$ cat src/rtl/pipe_ctrl_pkg.sv
// pipe_ctrl_pkg: shared constants and state encodings for the pipeline front registers
package pipe_ctrl_pkg;
    localparam logic [31:0] NOP = 32'h0000_0013;
    localparam int CTRL_W_DEF = 8;
    localparam logic [63:0] PC_INC = 64'd4;
    typedef enum logic [1:0] {
        FILL    = 2'd0,
        RUN     = 2'd1,
        STALLED = 2'd2,
        FLUSHED = 2'd3
    } pipe_state_e;
endpackage

$ cat src/rtl/sat_counter16.sv
// sat_counter16: 16-bit event counter that sticks at all-ones instead of wrapping
module sat_counter16 (
    input  logic        clk,
    input  logic        reset,
    input  logic        inc,
    output logic [15:0] count
);
    always_ff @(posedge clk) begin
        if (reset)
            count <= '0;
        else if (inc && count != 16'hFFFF)
            count <= count + 16'd1;
    end
endmodule

$ cat src/rtl/pipe_front_regs.sv
// pipe_front_regs: PC, IF/ID and ID/EX registers with stall/flush control and event counters
module pipe_front_regs
    import pipe_ctrl_pkg::*;
#(
    parameter logic [63:0] RESET_PC = 64'h0,
    parameter int          CTRL_W   = CTRL_W_DEF
) (
    input  logic              clk,
    input  logic              reset,
    input  logic              PC_Write,
    input  logic              IFID_Write,
    input  logic              MUX_Write,
    input  logic              branch_taken,
    input  logic [63:0]       branch_target,
    input  logic [31:0]       instr_in,
    input  logic [CTRL_W-1:0] ctrl_in,
    output logic [63:0]       PC_out,
    output logic [63:0]       IF_ID_PC,
    output logic [31:0]       IF_ID_Instr,
    output logic              IF_ID_valid,
    output logic [CTRL_W-1:0] ID_EX_ctrl,
    output logic              ID_EX_valid,
    output logic [1:0]        pipe_state,
    output logic [15:0]       stall_count,
    output logic [15:0]       flush_count,
    output logic              ctrl_mismatch
);
    pipe_state_e r_state, w_state_nxt;
    logic w_adv, w_mis, w_stall;

    // disagreeing enables freeze both PC and IF/ID so they never drift apart
    assign w_adv   = PC_Write & IFID_Write;
    assign w_mis   = PC_Write ^ IFID_Write;
    assign w_stall = ~branch_taken & ~MUX_Write;
    assign pipe_state = r_state;

    always_ff @(posedge clk) begin
        if (reset) begin
            PC_out        <= RESET_PC;
            IF_ID_PC      <= '0;
            IF_ID_Instr   <= NOP;
            IF_ID_valid   <= 1'b0;
            ID_EX_ctrl    <= '0;
            ID_EX_valid   <= 1'b0;
            ctrl_mismatch <= 1'b0;
        end else if (branch_taken) begin
            PC_out      <= branch_target;
            IF_ID_Instr <= NOP;
            IF_ID_valid <= 1'b0;
            ID_EX_ctrl  <= '0;
            ID_EX_valid <= 1'b0;
        end else begin
            if (w_adv) begin
                PC_out      <= PC_out + PC_INC;
                IF_ID_PC    <= PC_out;
                IF_ID_Instr <= instr_in;
                IF_ID_valid <= 1'b1;
            end
            ID_EX_ctrl  <= MUX_Write ? ctrl_in : '0;
            ID_EX_valid <= MUX_Write & IF_ID_valid;
            if (w_mis)
                ctrl_mismatch <= 1'b1;
        end
    end

    always_ff @(posedge clk) begin
        if (reset)
            r_state <= FILL;
        else
            r_state <= w_state_nxt;
    end

    // FILL lingers until an edge actually fetches something
    always_comb begin
        w_state_nxt = RUN;
        if (branch_taken)
            w_state_nxt = FLUSHED;
        else if (!MUX_Write)
            w_state_nxt = STALLED;
        else if (r_state == FILL && !w_adv)
            w_state_nxt = FILL;
    end

    sat_counter16 u_stall_cnt (
        .clk   (clk),
        .reset (reset),
        .inc   (w_stall),
        .count (stall_count)
    );

    sat_counter16 u_flush_cnt (
        .clk   (clk),
        .reset (reset),
        .inc   (branch_taken),
        .count (flush_count)
    );
endmodule

$ cat config.mk
export PLATFORM = ihp-sg13g2
export DESIGN_NAME = pipe_front_regs
export DESIGN_NICKNAME = d
export VERILOG_FILES = /design/src/rtl/pipe_ctrl_pkg.sv /design/src/rtl/sat_counter16.sv /design/src/rtl/pipe_front_regs.sv
export SDC_FILE = /design/constraint.sdc
export NUM_CORES = 1
export LEC_CHECK = 0
export ABC_AREA = 1
export BUFFER_PORTS_ARGS = -buffer_cell sg13g2_buf_2
export CORE_ASPECT_RATIO = 0.7
export CORE_MARGIN = 20
export CORE_UTILIZATION = 48
export DETAILED_ROUTE_END_ITERATION = 8
export PLACE_DENSITY = 0.79
export SYNTH_ARGS = -nofsm -noshare
export SYNTH_HDL_FRONTEND = slang
export SYNTH_SLANG_ARGS = --single-unit
$ cat constraint.sdc
create_clock -name clk -period 2.3 [get_ports clk]
set_input_delay 0.46 -clock clk [delete_from_list [all_inputs] [get_ports clk]]
set_output_delay 0.46 -clock clk [all_outputs]
set_load 0.02 [all_outputs]
$ cat ihp-sg13g2_excerpts/config.mk
# Excerpt of ihp-sg13g2/config.mk
# The design's config.mk overrides what is set with ?=.
export DONT_USE_CELLS += \
sg13g2_lgcp_1 \
sg13g2_sighold \
sg13g2_slgcp_1 \
sg13g2_dfrbp_2
export MIN_ROUTING_LAYER    ?= Metal2
export MAX_ROUTING_LAYER    ?= Metal5
$ cat ihp-sg13g2_excerpts/tech.lef
# Excerpt of ihp-sg13g2/lef/sg13g2_tech.lef
LAYER Metal1
  TYPE ROUTING ;
  DIRECTION HORIZONTAL ;
  PITCH 0.42 ;
  WIDTH 0.16 ;
END Metal1
LAYER Metal2
  TYPE ROUTING ;
  DIRECTION VERTICAL ;
  PITCH 0.48 ;
  WIDTH 0.20 ;
END Metal2
LAYER Metal3
  TYPE ROUTING ;
  DIRECTION HORIZONTAL ;
  PITCH 0.42 ;
  WIDTH 0.20 ;
END Metal3
LAYER Metal4
  TYPE ROUTING ;
  DIRECTION VERTICAL ;
  PITCH 0.48 ;
  WIDTH 0.20 ;
END Metal4
LAYER Metal5
  TYPE ROUTING ;
  DIRECTION HORIZONTAL ;
  PITCH 0.42 ;
  WIDTH 0.20 ;
END Metal5
# Excerpt of ihp-sg13g2/lef/sg13g2_stdcell.lef
SITE CoreSite
  CLASS CORE ;
  SIZE 0.48 BY 3.78 ;
END CoreSite
$ cat ihp-sg13g2_excerpts/setRC.tcl
# Excerpt of ihp-sg13g2/setRC.tcl
# kohm/um and pF/um, for estimates until the routed wires are extracted.
set_layer_rc -layer Metal2 -resistance 2.53519E-03 -capacitance 1.69121E-04
set_layer_rc -layer Metal3 -resistance 1.54329E-03 -capacitance 1.82832E-04
set_layer_rc -layer Metal4 -resistance 6.31424E-04 -capacitance 1.66454E-04
set_layer_rc -layer Metal5 -resistance 6.84051E-04 -capacitance 8.57431E-05
set_wire_rc -signal -resistance 2.07259E-03 -capacitance 1.73072E-04
set_wire_rc -clock -resistance 2.48603E-03 -capacitance 1.44812E-04
$ cat ihp-sg13g2_excerpts/cells.lib
/* Excerpt of the cell library that the flow read, with its values unchanged. Cells: for some kinds
   of gate, the type with the most instances after synthesis (run 1). It also covers part of the
   worst setup path after synthesis (run 1). Delay tables are given for some arcs of that path, cut
   to the rows and columns near its slews and loads. The other tables are samples, cut to their
   first index points. Everything else is left out. */
/* ihp-sg13g2/lib/sg13g2_stdcell_typ_1p20V_25C.lib */
library (sg13g2_stdcell_typ_1p20V_25C) {
  delay_model : table_lookup;
  capacitive_load_unit (1,pf);
  leakage_power_unit : "1pW";
  time_unit : "1ns";
  voltage_unit : "1V";
  nom_temperature : 25;
  nom_voltage : 1.2;
  operating_conditions (sg13g2_stdcell_typ_1p20V_25C) {
    process : 1;
    temperature : 25;
    voltage : 1.2;
  }
  lu_table_template (TIMING_DELAY_7x7ds1) {
    variable_1 : input_net_transition;
    variable_2 : total_output_net_capacitance;
  }
  power_lut_template (passive_POWER_7x1ds1) {
    variable_1 : input_transition_time;
  }
  cell (sg13g2_a21oi_1) {
    area : 9.072;
    cell_leakage_power : 114.477;
    pin (Y) {
      direction : "output";
      function : "!((A1*A2)+B1)";
      max_capacitance : 0.3;
    }
    pin (A1) {
      direction : "input";
      capacitance : 0.00301392;
      rise_capacitance : 0.00298592;
      fall_capacitance : 0.00304192;
    }
    pin (A2) {
      direction : "input";
      capacitance : 0.00304949;
      rise_capacitance : 0.00309582;
      fall_capacitance : 0.00300316;
    }
    pin (B1) {
      direction : "input";
      capacitance : 0.00287829;
      rise_capacitance : 0.0029488;
      fall_capacitance : 0.00280779;
    }
  }
  cell (sg13g2_dfrbpq_1) {
    area : 48.9888;
    cell_leakage_power : 510.516;
    pin (Q) {
      direction : "output";
      function : "IQ";
      max_capacitance : 0.3;
      timing () {
        related_pin : "CLK";
        timing_sense : non_unate;
        timing_type : rising_edge;
        cell_rise (TIMING_DELAY_7x7ds1) {
          index_1 ("0.0186, 0.0966");
          index_2 ("0.001, 0.0234, 0.039");
          values ( \
            "0.156312, 0.221556, 0.264872", \
            "0.193883, 0.259702, 0.303134" \
          );
        }
      }
    }
    pin (CLK) {
      direction : "input";
      capacitance : 0.00276968;
      rise_capacitance : 0.00296935;
      fall_capacitance : 0.00253673;
      internal_power () {
        rise_power (passive_POWER_7x1ds1) {
          index_1 ("0.0186, 0.0966");
          values ( \
            "0.0110468, 0.0106605" \
          );
        }
      }
    }
    pin (D) {
      direction : "input";
      capacitance : 0.00141962;
      rise_capacitance : 0.00140953;
      fall_capacitance : 0.00142972;
    }
    pin (RESET_B) {
      direction : "input";
      capacitance : 0.00508666;
      rise_capacitance : 0.00509659;
      fall_capacitance : 0.00507838;
    }
    ff (IQ,IQN) {
      clear : "RESET_B'";
      clocked_on : "CLK";
      next_state : "D";
    }
  }
  cell (sg13g2_inv_1) {
    area : 5.4432;
    cell_leakage_power : 63.0032;
    pin (Y) {
      direction : "output";
      function : "!(A)";
      max_capacitance : 0.3;
    }
    pin (A) {
      direction : "input";
      capacitance : 0.00286745;
      rise_capacitance : 0.0029192;
      fall_capacitance : 0.00281571;
    }
  }
  cell (sg13g2_inv_4) {
    area : 10.8864;
    pin (Y) {
      direction : "output";
      function : "!(A)";
      max_capacitance : 1.2;
      timing () {
        related_pin : "A";
        timing_sense : negative_unate;
        timing_type : combinational;
        cell_rise (TIMING_DELAY_7x7ds1) {
          index_1 ("0.0186, 0.0966");
          index_2 ("0.001, 0.0936");
          values ( \
            "0.01671, 0.0844096", \
            "0.031066, 0.126824" \
          );
        }
      }
    }
    pin (A) {
      direction : "input";
      capacitance : 0.0112211;
      rise_capacitance : 0.0114223;
      fall_capacitance : 0.0110198;
    }
  }
  cell (sg13g2_nand2_2) {
    area : 10.8864;
    pin (Y) {
      direction : "output";
      function : "!(A*B)";
      max_capacitance : 0.6;
      timing () {
        related_pin : "B";
        timing_sense : negative_unate;
        timing_type : combinational;
        cell_fall (TIMING_DELAY_7x7ds1) {
          index_1 ("0.0186, 0.0966, 0.174");
          index_2 ("0.001, 0.0468");
          values ( \
            "0.0335398, 0.133185", \
            "0.0573555, 0.170153", \
            "0.0707263, 0.201703" \
          );
        }
      }
    }
    pin (A) {
      direction : "input";
      capacitance : 0.00559162;
      rise_capacitance : 0.00568422;
      fall_capacitance : 0.00549903;
    }
    pin (B) {
      direction : "input";
      capacitance : 0.00571313;
      rise_capacitance : 0.00595231;
      fall_capacitance : 0.00547395;
    }
  }
  cell (sg13g2_nand2b_2) {
    area : 14.5152;
    pin (Y) {
      direction : "output";
      function : "!(!A_N*B)";
      max_capacitance : 0.6;
      timing () {
        related_pin : "B";
        timing_sense : negative_unate;
        timing_type : combinational;
        cell_fall (TIMING_DELAY_7x7ds1) {
          index_1 ("0.0186, 0.0966, 0.174, 0.3294");
          index_2 ("0.001, 0.0468");
          values ( \
            "0.0274965, 0.129096", \
            "0.0485484, 0.170376", \
            "0.0602434, 0.206255", \
            "0.0761152, 0.262702" \
          );
        }
      }
    }
    pin (A_N) {
      direction : "input";
      capacitance : 0.00219968;
      rise_capacitance : 0.00223209;
      fall_capacitance : 0.00216728;
    }
    pin (B) {
      direction : "input";
      capacitance : 0.00561566;
      rise_capacitance : 0.00570838;
      fall_capacitance : 0.00552294;
    }
  }
  cell (sg13g2_nand4_1) {
    area : 10.8864;
    pin (Y) {
      direction : "output";
      function : "!(A*B*C*D)";
      max_capacitance : 0.3;
      timing () {
        related_pin : "A";
        timing_sense : negative_unate;
        timing_type : combinational;
        cell_fall (TIMING_DELAY_7x7ds1) {
          index_1 ("0.0186, 0.0966, 0.174");
          index_2 ("0.001, 0.0234");
          values ( \
            "0.0571422, 0.23621", \
            "0.0832838, 0.269501", \
            "0.101703, 0.302745" \
          );
        }
      }
    }
    pin (A) {
      direction : "input";
      capacitance : 0.00287103;
      rise_capacitance : 0.00290247;
      fall_capacitance : 0.00283958;
    }
    pin (B) {
      direction : "input";
      capacitance : 0.00301034;
      rise_capacitance : 0.00310698;
      fall_capacitance : 0.00291369;
    }
    pin (C) {
      direction : "input";
      capacitance : 0.00302907;
      rise_capacitance : 0.00313842;
      fall_capacitance : 0.00291972;
    }
    pin (D) {
      direction : "input";
      capacitance : 0.00299934;
      rise_capacitance : 0.00312127;
      fall_capacitance : 0.00287742;
    }
  }
  cell (sg13g2_nor2_1) {
    area : 7.2576;
    cell_leakage_power : 82.9235;
    pin (Y) {
      direction : "output";
      function : "!(A+B)";
      max_capacitance : 0.3;
    }
    pin (A) {
      direction : "input";
      capacitance : 0.00304068;
      rise_capacitance : 0.00301218;
      fall_capacitance : 0.00306918;
    }
    pin (B) {
      direction : "input";
      capacitance : 0.00291906;
      rise_capacitance : 0.00299277;
      fall_capacitance : 0.00284534;
    }
  }
  cell (sg13g2_nor2_2) {
    area : 10.8864;
    pin (Y) {
      direction : "output";
      function : "!(A+B)";
      max_capacitance : 0.3;
      timing () {
        related_pin : "B";
        timing_sense : negative_unate;
        timing_type : combinational;
        cell_rise (TIMING_DELAY_7x7ds1) {
          index_1 ("0.0186, 0.0966");
          index_2 ("0.001, 0.0234");
          values ( \
            "0.0310609, 0.0993172", \
            "0.0515849, 0.133242" \
          );
        }
      }
    }
    pin (A) {
      direction : "input";
      capacitance : 0.00580332;
      rise_capacitance : 0.0057576;
      fall_capacitance : 0.00584904;
    }
    pin (B) {
      direction : "input";
      capacitance : 0.00560432;
      rise_capacitance : 0.00575112;
      fall_capacitance : 0.00545751;
    }
  }
}
Word level (Yosys, flattened, before mapping). Cells that the tools add are included.

Register bits: 205. Output and inout bits: 205. Input port bits: 110. Word-level logic and storage cells: 36.

Multiplexer cells: 5. Reduce and logical (&&, ||, !) cells: 10. Eq/ne operators: 2. Add/subtract/negate cells: 3. Bitwise gates (word level): 6.

Operators by type and width (number): 64-bit two-way mux (2); 64-bit by 3-bit adder with 64-bit output (second input constant) (1); 16-bit by 1-bit adder with 16-bit output (second input constant) (2); 16-bit != test (second input constant) (2); 2-bit two-way mux (2); 2-bit AND reduction (2); 1-bit AND (3); 1-bit logical AND (3); 3-bit OR reduction (1); 2-bit logical NOT (1); 1-bit NOT (2); 2-bit nonzero test (1); 2-bit OR reduction (1); 1-bit logical NOT (1); 1-bit two-way mux (1); 1-bit bitwise XOR (1).

Depth between registers and ports, before layout. Gate-level depths: netlist (run 1).

Word-level depth: 6. Mapped depth: 21. Gate-level depth less buffers: 21.

Modules after synthesis. Synthesis (run 1) repeated with hierarchy kept, for this count alone.

Cell total of the unflattened synthesis: 1194. Area, all modules: 18294.4 um^2.

By module, submodules not included: pipe_front_regs (cells an instance 962, instances 1, area each 14984.9 um^2, seq. area each 8475.1 um^2); sat_counter16 (cells an instance 116, instances 2, area each 1654.7 um^2, seq. area each 783.8 um^2).

Worst setup path after synthesis (run 1). Ideal clock, no wire load.

Path kind: register to register. Start point: register PC_out[3]. End point: register PC_out[60]. Buffers on the path: 0. Arrival: 2.066 ns. Cell stages (with the launch flop): 18. Library setup time: 0.123 ns. Setup slack: 0.111 ns. Clock period less this slack: 2.189 ns. Data required time: 2.177 ns. Path through: dfrbpq_1 -> nand2_2 -> nor3_2 -> nand4_1 -> nor3_2 -> nand4_1 -> nor3_2 -> nand4_1 -> nor3_2 -> nand2_2 -> inv_4 -> nand3_1 -> nor3_2 -> nand2b_2 -> nand2_1 -> nand2_2 -> nor2_2 -> nor2_2.

Cells in the longest elaborated chain, start to end: 3.

Ends and longest elaborated chain: start: declaration (RTL line pipe_front_regs.sv:17) `output logic [63:0] PC_out,`; start signal: assignment (RTL line pipe_front_regs.sv:47) `PC_out <= branch_target;`; start signal: assignment (RTL line pipe_front_regs.sv:54) `PC_out <= PC_out + PC_INC;`; 64-bit by 3-bit adder with 64-bit output (RTL line pipe_front_regs.sv:54); 64-bit two-way mux (RTL line pipe_front_regs.sv:53) `if (w_adv) begin`; 64-bit two-way mux (RTL line pipe_front_regs.sv:46) `end else if (branch_taken) begin`.

Every way passes these cells. The select of a mux whose other input is x is not followed. A chain may end at the register's enable or synchronous reset.

Worst setup path after layout (run 1).
Start point: register PC_out[2]. End point: register PC_out[60].

The elaborated chain is that of the path after synthesis.

Cells and area after synthesis (run 1), for the excerpt's cell types.
Instances and area: dfrbpq_1 (number 205, area of all instances 10042.7 um^2); nor2_1 (number 162, area of all instances 1175.7 um^2); a21oi_1 (number 145, area of all instances 1315.4 um^2); inv_1 (number 132, area of all instances 718.5 um^2); nand4_1 (number 9, area of all instances 98.0 um^2); nand2_2 (number 3, area of all instances 32.7 um^2); nor2_2 (number 3, area of all instances 32.7 um^2); nand2b_2 (number 1, area of all instances 14.5 um^2); inv_4 (number 1, area of all instances 10.9 um^2); types not in the excerpt (19) (number 493, area of all instances 4441.3 um^2); all cells (number 1154, area of all instances 17882.4 um^2).

Slew, load and delay along the worst setup path after synthesis (run 1). Ideal clock, no wire load.

Path kind: register to register. Launch clock arrival: 0.0000 ns.

Arc by arc: dfrbpq_1 (arc CLK -> Q, edges rise -> rise, input slew 0.0000 ns, load 0.0320 pF, cell delay 0.2364 ns, arrival at the output 0.2364 ns); nand2_2 (arc B -> Y, edges rise -> fall, input slew 0.1378 ns, load 0.0165 pF, cell delay 0.1060 ns, arrival at the output 0.3424 ns); nor3_2 (arc C -> Y, edges fall -> rise, input slew 0.0788 ns, load 0.0058 pF, cell delay 0.0865 ns, arrival at the output 0.4290 ns); nand4_1 (arc A -> Y, edges rise -> fall, input slew 0.0818 ns, load 0.0142 pF, cell delay 0.1872 ns, arrival at the output 0.6161 ns); nor3_2 (arc C -> Y, edges fall -> rise, input slew 0.1948 ns, load 0.0058 pF, cell delay 0.1112 ns, arrival at the output 0.7273 ns); nand4_1 (arc A -> Y, edges rise -> fall, input slew 0.0988 ns, load 0.0139 pF, cell delay 0.1916 ns, arrival at the output 0.9189 ns); nor3_2 (arc C -> Y, edges fall -> rise, input slew 0.1922 ns, load 0.0123 pF, cell delay 0.1441 ns, arrival at the output 1.0630 ns); nand4_1 (arc A -> Y, edges rise -> fall, input slew 0.1353 ns, load 0.0135 pF, cell delay 0.2006 ns, arrival at the output 1.2635 ns); nor3_2 (arc C -> Y, edges fall -> rise, input slew 0.1918 ns, load 0.0121 pF, cell delay 0.1429 ns, arrival at the output 1.4064 ns); nand2_2 (arc A -> Y, edges rise -> fall, input slew 0.1340 ns, load 0.0224 pF, cell delay 0.1164 ns, arrival at the output 1.5228 ns); inv_4 (arc A -> Y, edges fall -> rise, input slew 0.0941 ns, load 0.0148 pF, cell delay 0.0447 ns, arrival at the output 1.5675 ns); nand3_1 (arc A -> Y, edges rise -> fall, input slew 0.0358 ns, load 0.0139 pF, cell delay 0.1296 ns, arrival at the output 1.6971 ns); nor3_2 (arc C -> Y, edges fall -> rise, input slew 0.1457 ns, load 0.0123 pF, cell delay 0.1339 ns, arrival at the output 1.8310 ns); nand2b_2 (arc B -> Y, edges rise -> fall, input slew 0.1289 ns, load 0.0057 pF, cell delay 0.0670 ns, arrival at the output 1.8980 ns); nand2_1 (arc A -> Y, edges fall -> rise, input slew 0.0488 ns, load 0.0057 pF, cell delay 0.0460 ns, arrival at the output 1.9440 ns); nand2_2 (arc A -> Y, edges rise -> fall, input slew 0.0389 ns, load 0.0055 pF, cell delay 0.0435 ns, arrival at the output 1.9875 ns); nor2_2 (arc B -> Y, edges fall -> rise, input slew 0.0375 ns, load 0.0058 pF, cell delay 0.0512 ns, arrival at the output 2.0387 ns); nor2_2 (arc B -> Y, edges rise -> fall, input slew 0.0451 ns, load 0.0014 pF, cell delay 0.0268 ns, arrival at the output 2.0655 ns).

Arrival: 2.0655 ns. Data required time: 2.1767 ns. Setup slack: 0.1112 ns.

==> results of run 1 <==
## what timing repair did
item	in CTS	in global routing
pin swaps	2	19
setup buffers	6	27
gates resized for setup	1	28
setup endpoints to repair	6	40
## path summary, 6_finish.rpt
kind                                 startpoint         endpoint  cells past startpoint
worst min register to register  IF_ID_Instr[28]  IF_ID_Instr[28]                      2
worst max-delay path                  PC_out[2]       PC_out[60]                     20
worst max register to register        PC_out[2]       PC_out[60]                     20
worst min-delay path            IF_ID_Instr[28]  IF_ID_Instr[28]                      2
## critical path, cell delays in order, from the launching register on
cell and delay [ns]:
dfrbpq_2 0.19, nand2_2 0.07, nor3_2 0.11, nand4_1 0.16, nor3_2 0.14, nand4_1 0.12, buf_2 0.13, nor3_2 0.12
nand4_1 0.13, buf_2 0.11, nor3_2 0.14, nand2_2 0.14, inv_4 0.05, nand3_1 0.08, buf_4 0.10, nor3_2 0.14
nand2b_2 0.07, nand2_1 0.05, nand2_2 0.05, nor2_2 0.06, nor2_2 0.03
## state kept, by name, summed over array words and instances (netlist names)
signal / flops
IF_ID_Instr: 32
u_flush_cnt.count: 16
ID_EX_ctrl: 8
PC_out: 64
pipe_state: 2
ID_EX_valid: 1
IF_ID_valid: 1
ctrl_mismatch: 1
u_stall_cnt.count: 16
IF_ID_PC: 64
## cells by family after synthesis
logic type	synth area share, %
and+or+nand+nor	19.7
DFF	56.2
AOI/OAI and AO/OA	16.7
xor gates and xnor gates	0.0812
other	0.0406
buffers and inverters	7.23
## power breakdown
group	total (mW)	internal (mW)	switching, mW
Combinational	0.636	0.228	0.407
Clock	2.99	1.95	1.04
Sequential	5.08	5.00	0.0823
Total	8.71	7.17	1.53
## layout by cell type, fill, tap and decap left out, types with 7 or more instances in the layout
| cell type | synthesis | layout |
|---|---|---|
| o21ai_1 | 104 | 104 |
| nor2b_1 | 38 | 34 |
| nor3_2 | 7 | 9 |
| a21oi_1 | 145 | 144 |
| nor2_2 | 3 | 10 |
| nand2_2 | 3 | 7 |
| a22oi_1 | 57 | 57 |
| buf_16 | 0 | 28 |
| dfrbpq_1 | 205 | 203 |
| buf_2 | 7 | 330 |
| tiehi | 1 | 205 |
| buf_8 | 0 | 7 |
| buf_1 | 68 | 125 |
| nor2_1 | 162 | 155 |
| nand4_1 | 9 | 9 |
| nand2_1 | 79 | 75 |
| a221oi_1 | 8 | 8 |
| nor3_1 | 74 | 72 |
| inv_1 | 132 | 128 |
| nand3_1 | 31 | 31 |
## metal layers
metal   part of all wire (%)  vias to the layer above  global-route usage, %  routed length (um)
Metal1                     -                     5070                      -                   -
Metal2                    52                     4416                   26.5               24500
Metal3                    46                      245                   18.1               21700
Metal4                   2.8                        0                  0.155                1320
Metal5                     0                        -                      0                   0
## metrics by stage
stage	TNS (ns)	util, %	instance area [sq um]	worst slack [ns]
final	-0.00487	66.3	24300	-0.00487
after global routing	-2.02	66.3	24300	-0.176
after CTS	-0.0229	65.5	24000	-0.0229
after detailed placement	-0.155	61.5	22500	-0.0895
after global placement	0	61.5	22500	0.0286
after floorplan	0	-	19400	0.111
## layout make-up
| cell class | count | area [sq um] |
|---|---|---|
| multi-input combinational | 739 | 6620 |
| clock buffer | 34 | 1410 |
| inverter | 134 | 744 |
| sequential | 205 | 10000 |
| fill | 1871 | 12300 |
| timing repair buffer | 458 | 3950 |
| tie | 205 | 1490 |
==> metrics.md, run 1 <==
| Metric | Value |
|---|---|
| Max-fanout violation count | `0` |
| Avg Cell Area, Syn | `15.5 sq um` |
| Chip width | `271 um` |
| Synth unique cells | `28` |
| Largest net degree at the start of global routing | `9` |
| I/O pins | `315` |
| Wirelength per Cell | `26.8 um` |
| Synth area leaders | `dfrbpq_1, a21oi_1, nor2_1` |
| Crit path launch type | `register` |
| Tap cells | `0` |
| RSZ-0062 raised after global routing | `yes` |
| Post-Layout Cell Count | `1,775` |
| CTS tree | `done` |
| Total GRT Usage | `10.9%` |
| Pwr Density | `359 mW/mm^2` |
| Core region area | `0.0366 sq mm` |
| Minimum clock period | `2.30 ns` |
| Hold_ws | `0.284 ns` |
| Nets | `1,884` |
| Worst hold path type | `reg2reg` |
| Mapped cell area | `0.0179 sq mm` |
| Synth Register Bits | `205` |
| Clock Sinks | `205` |
| Area grow syn2layout | `35.6%` |
| Fmax | `0.434 GHz` |
| Most common cell in the netlist | `dfrbpq_1` |
| Crit path DAT | `2.49 ns` |
| Period utilisation layout | `100%` |
| Design Power | `8.71 mW` |
| Clock Pin Slew Worst Setup and Hold Paths | `0.03 ns` |
| Initial DRC Count | `598` |
| Root Buffer | `buf_8` |
| Setup CP Type | `reg2reg` |
| DP Cell Count | `1,708` |
| Initial core utilization | `48.9%` |
| 1st-pass router iterations | `5` |
| H-tree levels | `2` |
| Diodes inserted | `0` |
| Synth Warn # | `1` |
| Grt ovf | `0` |
| Slew @ Worst Pin | `0.363 ns` |
| Die height | `202 um` |
| Gpl congestion | `0.580` |
| Outcome | `complete, but fails checks` |
| First-pass GRT wire length | `69,300 um` |
| Seq/Total Area, Yosys | `56.2%` |
| Final setup vio count | `1` |
| VDD IR max | `5.23 mV` |
| CP required | `2.48 ns` |
| Initial antenna violation count | `0` |
| Setup WS post-layout | `-0.00487 ns` |
| Top cell type's share of synthesized area | `56.2%` |
| Rows | `42` |
| Max clock buf depth | `3` |
| Worst Skew | `0.0123 ns` |
| Vias after detailed routing | `9,731` |
| Worst-path fanout max | `4` |
| LEAKAGE | `902 nW` |
| Mapped Cells | `1,154` |
| Yosys top cell by area | `dfrbpq_1` |
| Share of cells above drive strength 1 | `22.9%` |
| Most instantiated cells after synthesis | `dfrbpq_1, nor2_1, a21oi_1` |
| Die ar. | `0.0545 sq mm` |
| Routed Antenna Nets | `0` |
| Slew Viols, Final | `0` |
| DRC | `0` |
| Cts bufs inserted | `31` |
| Final hold vios | `0` |
| CP endpoint kind | `register` |
| Max-Cap Viols | `0` |
| Clock latency on the worst-skew pair | `0.31 ns` |
| Failing checks | `setup timing` |
| Post-synth top flop | `dfrbpq_1` |
| Hpwl dp | `37,900 um` |
| Hold buffer count at cts | `0` |
| Max_slew headroom | `85.5%` |
| Avg Vias per Cell | `5.48` |
| Final WL | `47,500 um` |
| Via count of the first global-routing pass | `9,733` |
| PortBufs | `314` |
| Reg-to-reg slack, setup | `-0.005 ns` |
No activity file was read; power rests on OpenSTA's default activity.
==> run 2: changes to the inputs <==
==> constraint.sdc (replaced) <==
create_clock -name clk -period 2.3 [get_ports clk]
set_input_delay 0.115 -clock clk [delete_from_list [all_inputs] [get_ports clk]]
set_output_delay 0.115 -clock clk [all_outputs]
set_load 0.1 [all_outputs]
==> run 2 against run 1 <==
  * The flow now finishes without violations
  * Global-route usage increased by 0.23 points
  * Die area unchanged
  * Clock-buffer cell count unchanged
  * Critical endpoint unchanged
  * Worst setup slack improved by 0.077 ns
  * Core utilization increased by 0.33 points
==> metrics.md, run 2 (synthesis gave the netlist of run 1 again) <==
| Metric | Value |
|---|---|
| Commonest non-fill, non-tap cell in the layout | `buf_2` |
| Max-Cap Viols | `0` |
| Max_slew headroom | `82.7%` |
| Via count of the first global-routing pass | `9,975` |
| DRT Metal2 WL | `25,100 um` |
| Top flop regs | `IF_ID_PC x64, PC_out x64, IF_ID_Instr x32` |
| Slew Viols, Final | `0` |
| Max-fanout violation count | `0` |
| Initial core utilization | `48.9%` |
| Share of cells above drive strength 1 | `22.0%` |
| RSZ-0062 raised after global routing | `yes` |
| Crit path DAT | `2.41 ns` |
| Clock Sinks | `205` |
| Area grow syn2layout | `36.3%` |
| Minimum clock period | `2.23 ns` |
| Initial antenna violation count | `0` |
| Vias after detailed routing | `9,865` |
| Die ar. | `0.0545 sq mm` |
| Setup CP Type | `reg2reg` |
| Metal3 wire length | `21,500 um` |
| Pwr Density | `376 mW/mm^2` |
| Worst Skew | `0.00806 ns` |
| DRC | `0` |
| PortBufs | `314` |
| Final setup vio count | `0` |
| Core region area | `0.0366 sq mm` |
| DP Cell Count | `1,697` |
| Max clock buf depth | `3` |
| CP endpoint kind | `register` |
| Nets | `1,882` |
| WL Metal4 | `1550 um` |
| Pre-CTS setup slack | `0.0242 ns` |
| I/O pins | `315` |
| Wirelength per Cell | `27.2 um` |
| Rows | `42` |
| Post-route cell area | `0.0244 sq mm` |
| Setup WS post-layout | `0.0722 ns` |
| Most frequent cells in the layout | `buf_2, tiehi, dfrbpq_1` |
| Design Power | `9.16 mW` |
| Fmax | `0.449 GHz` |
| CTS tree | `done` |
| Final WL | `48,200 um` |
| Crit path launch type | `register` |
| LEAKAGE | `905 nW` |
| Worst hold path type | `in2reg` |
| Grt ovf | `0` |
| 1st-pass router iterations | `5` |
| Gpl congestion | `0.577` |
| Outcome | `completed` |
| Die height | `202 um` |
| Diodes inserted | `0` |
| Clock Pin Slew Worst Setup and Hold Paths | `0.03 ns` |
| Cts bufs inserted | `31` |
| Root Buffer | `buf_8` |
| Worst-path fanout max | `5` |
| H-tree levels | `2` |
| Largest net degree at the start of global routing | `9` |
| Clock latency on the worst-skew pair | `0.30 ns` |
| Tap cells | `0` |
| Hpwl dp | `37,600 um` |
| Avg Vias per Cell | `5.56` |
| Chip width | `271 um` |
| First-pass GRT wire length | `71,400 um` |
| Post-Layout Cell Count | `1,773` |
| VDD IR max | `5.94 mV` |
| Final hold vios | `0` |
| Placed Area | `0.0224 sq mm` |
| CP required | `2.48 ns` |
| Period utilisation layout | `96.9%` |
| Total GRT Usage | `11.2%` |
| Initial DRC Count | `573` |
| Routed Antenna Nets | `0` |
| Slew @ Worst Pin | `0.435 ns` |
| Hold_ws | `0.0251 ns` |
run 2: changes by cell type in the layout (fill, tap and decap cells not counted), moves of 2 or more:
cell           delta
buf_1            -11
buf_2            -12
dfrbpq_1          -5
dfrbpq_2          +5
dlygate4sd3_1    +21
inv_1             +3
inv_2             -3
nor2_1            +4
nor2_2            -4
nor2b_1           +2
nor2b_2           -2
run 2: path summary, 6_finish.rpt:
check,start,to,slack (ns),cells after the start
setup / recovery,PC_out[3],PC_out[60],0.07,17
hold / removal,instr_in[15],IF_ID_Instr[15],0.03,3
setup reg to reg,PC_out[3],PC_out[60],0.07,17
hold reg to reg,IF_ID_PC[50],IF_ID_PC[50],0.28,2
run 2: power by group:
part / total, mW / switching, mW / internal (mW)
Combinational: 1.06 / 0.814 / 0.245
Sequential: 5.08 / 0.0846 / 5.00
Clock: 3.01 / 1.06 / 1.95
run 2: timing repair:
| item | in CTS | in global routing |
|---|---|---|
| resized for setup | 0 | 15 |
| endpoints found under the hold margin | 21 | 0 |
| setup buffers | 0 | 21 |
| hold buffers | 21 | 0 |
| endpoints found under the setup margin | 0 | 35 |
run 2: final cells by class:
| cell class | count | area (sq um) |
|---|---|---|
| clock buffers | 34 | 1410 |
| inverters | 134 | 738 |
| fillers | 1815 | 12200 |
| tie cells | 205 | 1490 |
| repair buffers | 456 | 4100 |
| flip-flops and latches | 205 | 10100 |
| multi-input cells | 739 | 6590 |
run 2: layer usage:
metal   up-vias  share of wire [%]  track usage, %
Metal5        -              0.010               0
Metal4        4                3.2           0.147
Metal3      280                 45            17.9
Metal2     4521                 52            27.9
Metal1     5060                  -               -
run 2: per-stage QoR:
stage                     util, %  TNS [ns]
after floorplan                 -   -0.0255
after global placement       61.3         0
after detailed placement     61.3         0
after CTS                    66.1         0
after global routing         66.6    -0.709
final                        66.6         0
run 2: worst max-delay path, stage by stage (launching register included):
cell and delay, ns:
dfrbpq_2 0.20, nand2_2 0.09, nor3_2 0.10, nand4_1 0.16, nor3_2 0.12, nand4_1 0.11
buf_2 0.13, nor3_2 0.09, nand4_1 0.18, nor3_2 0.20, nand2_2 0.13, inv_4 0.05
nand3_1 0.13, nor3_2 0.18, nand2b_2 0.08, nor2b_1 0.08, nor2_2 0.05, nor2_2 0.04
==> run 3: changes to the inputs <==
--- a/config.mk
+++ b/config.mk
@@ -7,11 +7,13 @@
 export LEC_CHECK = 0
 export ABC_AREA = 1
 export BUFFER_PORTS_ARGS = -buffer_cell sg13g2_buf_2
+export CELL_PAD_IN_SITES_DETAIL_PLACEMENT = 0
+export CELL_PAD_IN_SITES_GLOBAL_PLACEMENT = 1
 export CORE_ASPECT_RATIO = 0.7
 export CORE_MARGIN = 20
-export CORE_UTILIZATION = 48
+export CORE_UTILIZATION = 37
 export DETAILED_ROUTE_END_ITERATION = 8
-export PLACE_DENSITY = 0.79
+export PLACE_DENSITY_LB_ADDON = 0.1
 export SYNTH_ARGS = -nofsm -noshare
 export SYNTH_HDL_FRONTEND = slang
 export SYNTH_SLANG_ARGS = --single-unit
==> run 3 against run 2 <==
  * Wire length down 0.31%
  * Clock power about the same
  * Sequential power about the same
  * Clock-buffer cell count unchanged
  * Critical endpoint is now PC_out[56]
==> metrics.md, run 3 (synthesis gave the netlist of run 1 again) <==
| Metric | Value |
|---|---|
| Outcome | `completed` |
| I/O pins | `315` |
| Nets | `1,890` |
| Grt ovf | `0` |
| Total GRT Usage | `9.04%` |
| Setup WS post-layout | `0.0808 ns` |
| Core region area | `0.0466 sq mm` |
| Via count of the first global-routing pass | `9,932` |
| DRT Metal2 WL | `25,200 um` |
| Clock Sinks | `205` |
| LEAKAGE | `1500 nW` |
| Reg-to-reg slack, setup | `0.08 ns` |
| Area grow syn2layout | `37.2%` |
| Tap cells | `0` |
| Die ar. | `0.0678 sq mm` |
| Worst Skew | `0.0111 ns` |
| Final WL | `48,000 um` |
| Slew Viols, Final | `0` |
| Hold Path Origin | `instr_in[21]` |
| Vias after detailed routing | `9,459` |
| DP Cell Count | `1,701` |
| 1st-pass router iterations | `4` |
| Setup tns final | `0 ns` |
| Routed Antenna Nets | `0` |
| Crit path DAT | `2.40 ns` |
| CP endpoint kind | `register` |
| Placed Area | `0.0225 sq mm` |
| Root Buffer | `buf_8` |
| Final setup vio count | `0` |
| Hpwl dp | `38,700 um` |
| VDD IR max | `4.26 mV` |
| Rows | `47` |
| Die height | `224 um` |
| Initial DRC Count | `371` |
| Max_slew headroom | `72.9%` |
| Largest net degree at the start of global routing | `9` |
| Max-fanout violation count | `0` |
| Chip width | `303 um` |
| Post-Layout Cell Count | `1,781` |
| Clock Pin Slew Worst Setup and Hold Paths | `0.03 ns` |
| Setup CP Type | `reg2reg` |
| H-tree levels | `2` |
| Max clock buf depth | `3` |
| CTS tree | `done` |
| Fmax | `0.451 GHz` |
| CP required | `2.48 ns` |
| DRC | `0` |
| Worst hold path type | `in2reg` |
| PortBufs | `314` |
| Pre-CTS setup slack | `0.0276 ns` |
| Max-Cap Viols | `0` |
| Share of cells above drive strength 1 | `22.2%` |
| Period utilisation layout | `96.5%` |
| Clock latency on the worst-skew pair | `0.30 ns` |
| Worst R2R Start | `PC_out[4]` |
| Slew @ Worst Pin | `0.679 ns` |
| Pwr Density | `373 mW/mm^2` |
| Initial core utilization | `38.3%` |
| Post-route cell area | `0.0245 sq mm` |
| R2R Path End | `PC_out[56]` |
| Gpl congestion | `0.578` |
| RSZ-0062 raised after global routing | `yes` |
| Cts bufs inserted | `31` |
| Minimum clock period | `2.22 ns` |
| Wirelength per Cell | `27.0 um` |
| First-pass GRT wire length | `71,800 um` |
| Diodes inserted | `0` |
| Avg Vias per Cell | `5.31` |
| Metal3 wire length | `22,200 um` |
| Initial antenna violation count | `0` |
| Final hold vios | `0` |
| Most frequent cells in the layout | `buf_2, tiehi, dfrbpq_1` |
| Worst-path fanout max | `4` |
| Commonest non-fill, non-tap cell in the layout | `buf_2` |
| WL Metal4 | `674 um` |
| Top flop regs | `IF_ID_PC x64, PC_out x64, IF_ID_Instr x32` |
| Hold Crit Depth | `3` |
| Worst Reg-to-Reg Cells | `17` |
| Post-Route Utilization | `52.6%` |
| Worst Hold End | `IF_ID_Instr[21]` |
| Crit path launch type | `register` |
==> run 3: changes by cell type in the layout (fill, tap and decap cells not counted), sizes merged <==
cell         before  now
buf             469  471
dlygate4sd3      21   27
==> run 3: worst max-delay path by stage <==
stage / startpoint / endpoint / depth (start not counted) / slack (ns)
6_report: PC_out[4] / PC_out[56] / 17 / 0.08
5_1_grt: PC_out[4] / PC_out[56] / 17 / -0.10
4_1_cts: PC_out[3] / PC_out[60] / 18 / 0.01
3_5_place_dp: PC_out[3] / PC_out[60] / 18 / 0.03
3_3_place_gp: PC_out[3] / PC_out[60] / 18 / 0.13
2_1_floorplan: PC_out[3] / PC_out[60] / 17 / -0.03
==> run 3: per-layer routing <==
| metal | share of wire, % | vias up | GRT usage, % |
|---|---|---|---|
| Metal1 | - | 5076 | - |
| Metal2 | 52 | 4263 | 21.5 |
| Metal3 | 46 | 118 | 15.2 |
| Metal4 | 1.4 | 2 | 0.0566 |
| Metal5 | 0.029 | - | 0 |
==> run 3: worst max-delay path, cell delays in order, from the launching register on <==
cell and delay, ns:
dfrbpq_2 0.20, inv_2 0.05, nor3_2 0.11, nand4_1 0.17, nor3_2 0.11, nand4_1 0.11
buf_2 0.13, nor3_2 0.09, nand4_1 0.17, nor3_2 0.18, nand2_2 0.12, inv_4 0.04
nand3_1 0.15, nor3_2 0.16, buf_2 0.12, o21ai_1 0.06, a21oi_1 0.07, nor2_1 0.04
==> run 3: timing repair <==
item,4_1_cts,5_1_grt
endpoints found under the setup margin,0,32
setup buffers,0,19
hold buffers,27,0
endpoints found under the hold margin,26,0
resized for setup,0,17
==> run 3: power breakdown <==
group / total [mW] / switching (mW) / internal, mW
Sequential: 5.08 / 0.0809 / 5.00
Clock: 3.01 / 1.06 / 1.95
Combinational: 1.06 / 0.808 / 0.254
==> run 3: area by class of cell <==
cell class              count  area [sq um]
fillers                  2748         22100
repair buffers            464          4240
multi-input cells         739          6600
clock buffers              34          1410
flip-flops and latches    205         10100
tie cells                 205          1490
inverters                 134           738
==> run 3: per-stage QoR <==
stage	hold WS (ns)	power, mW
2_1_floorplan	0.195	5.84
3_3_place_gp	0.269	6.15
3_5_place_dp	0.270	6.15
4_1_cts	0.00127	9.22
5_1_grt	0.00123	9.44
6_report	0.0326	9.16
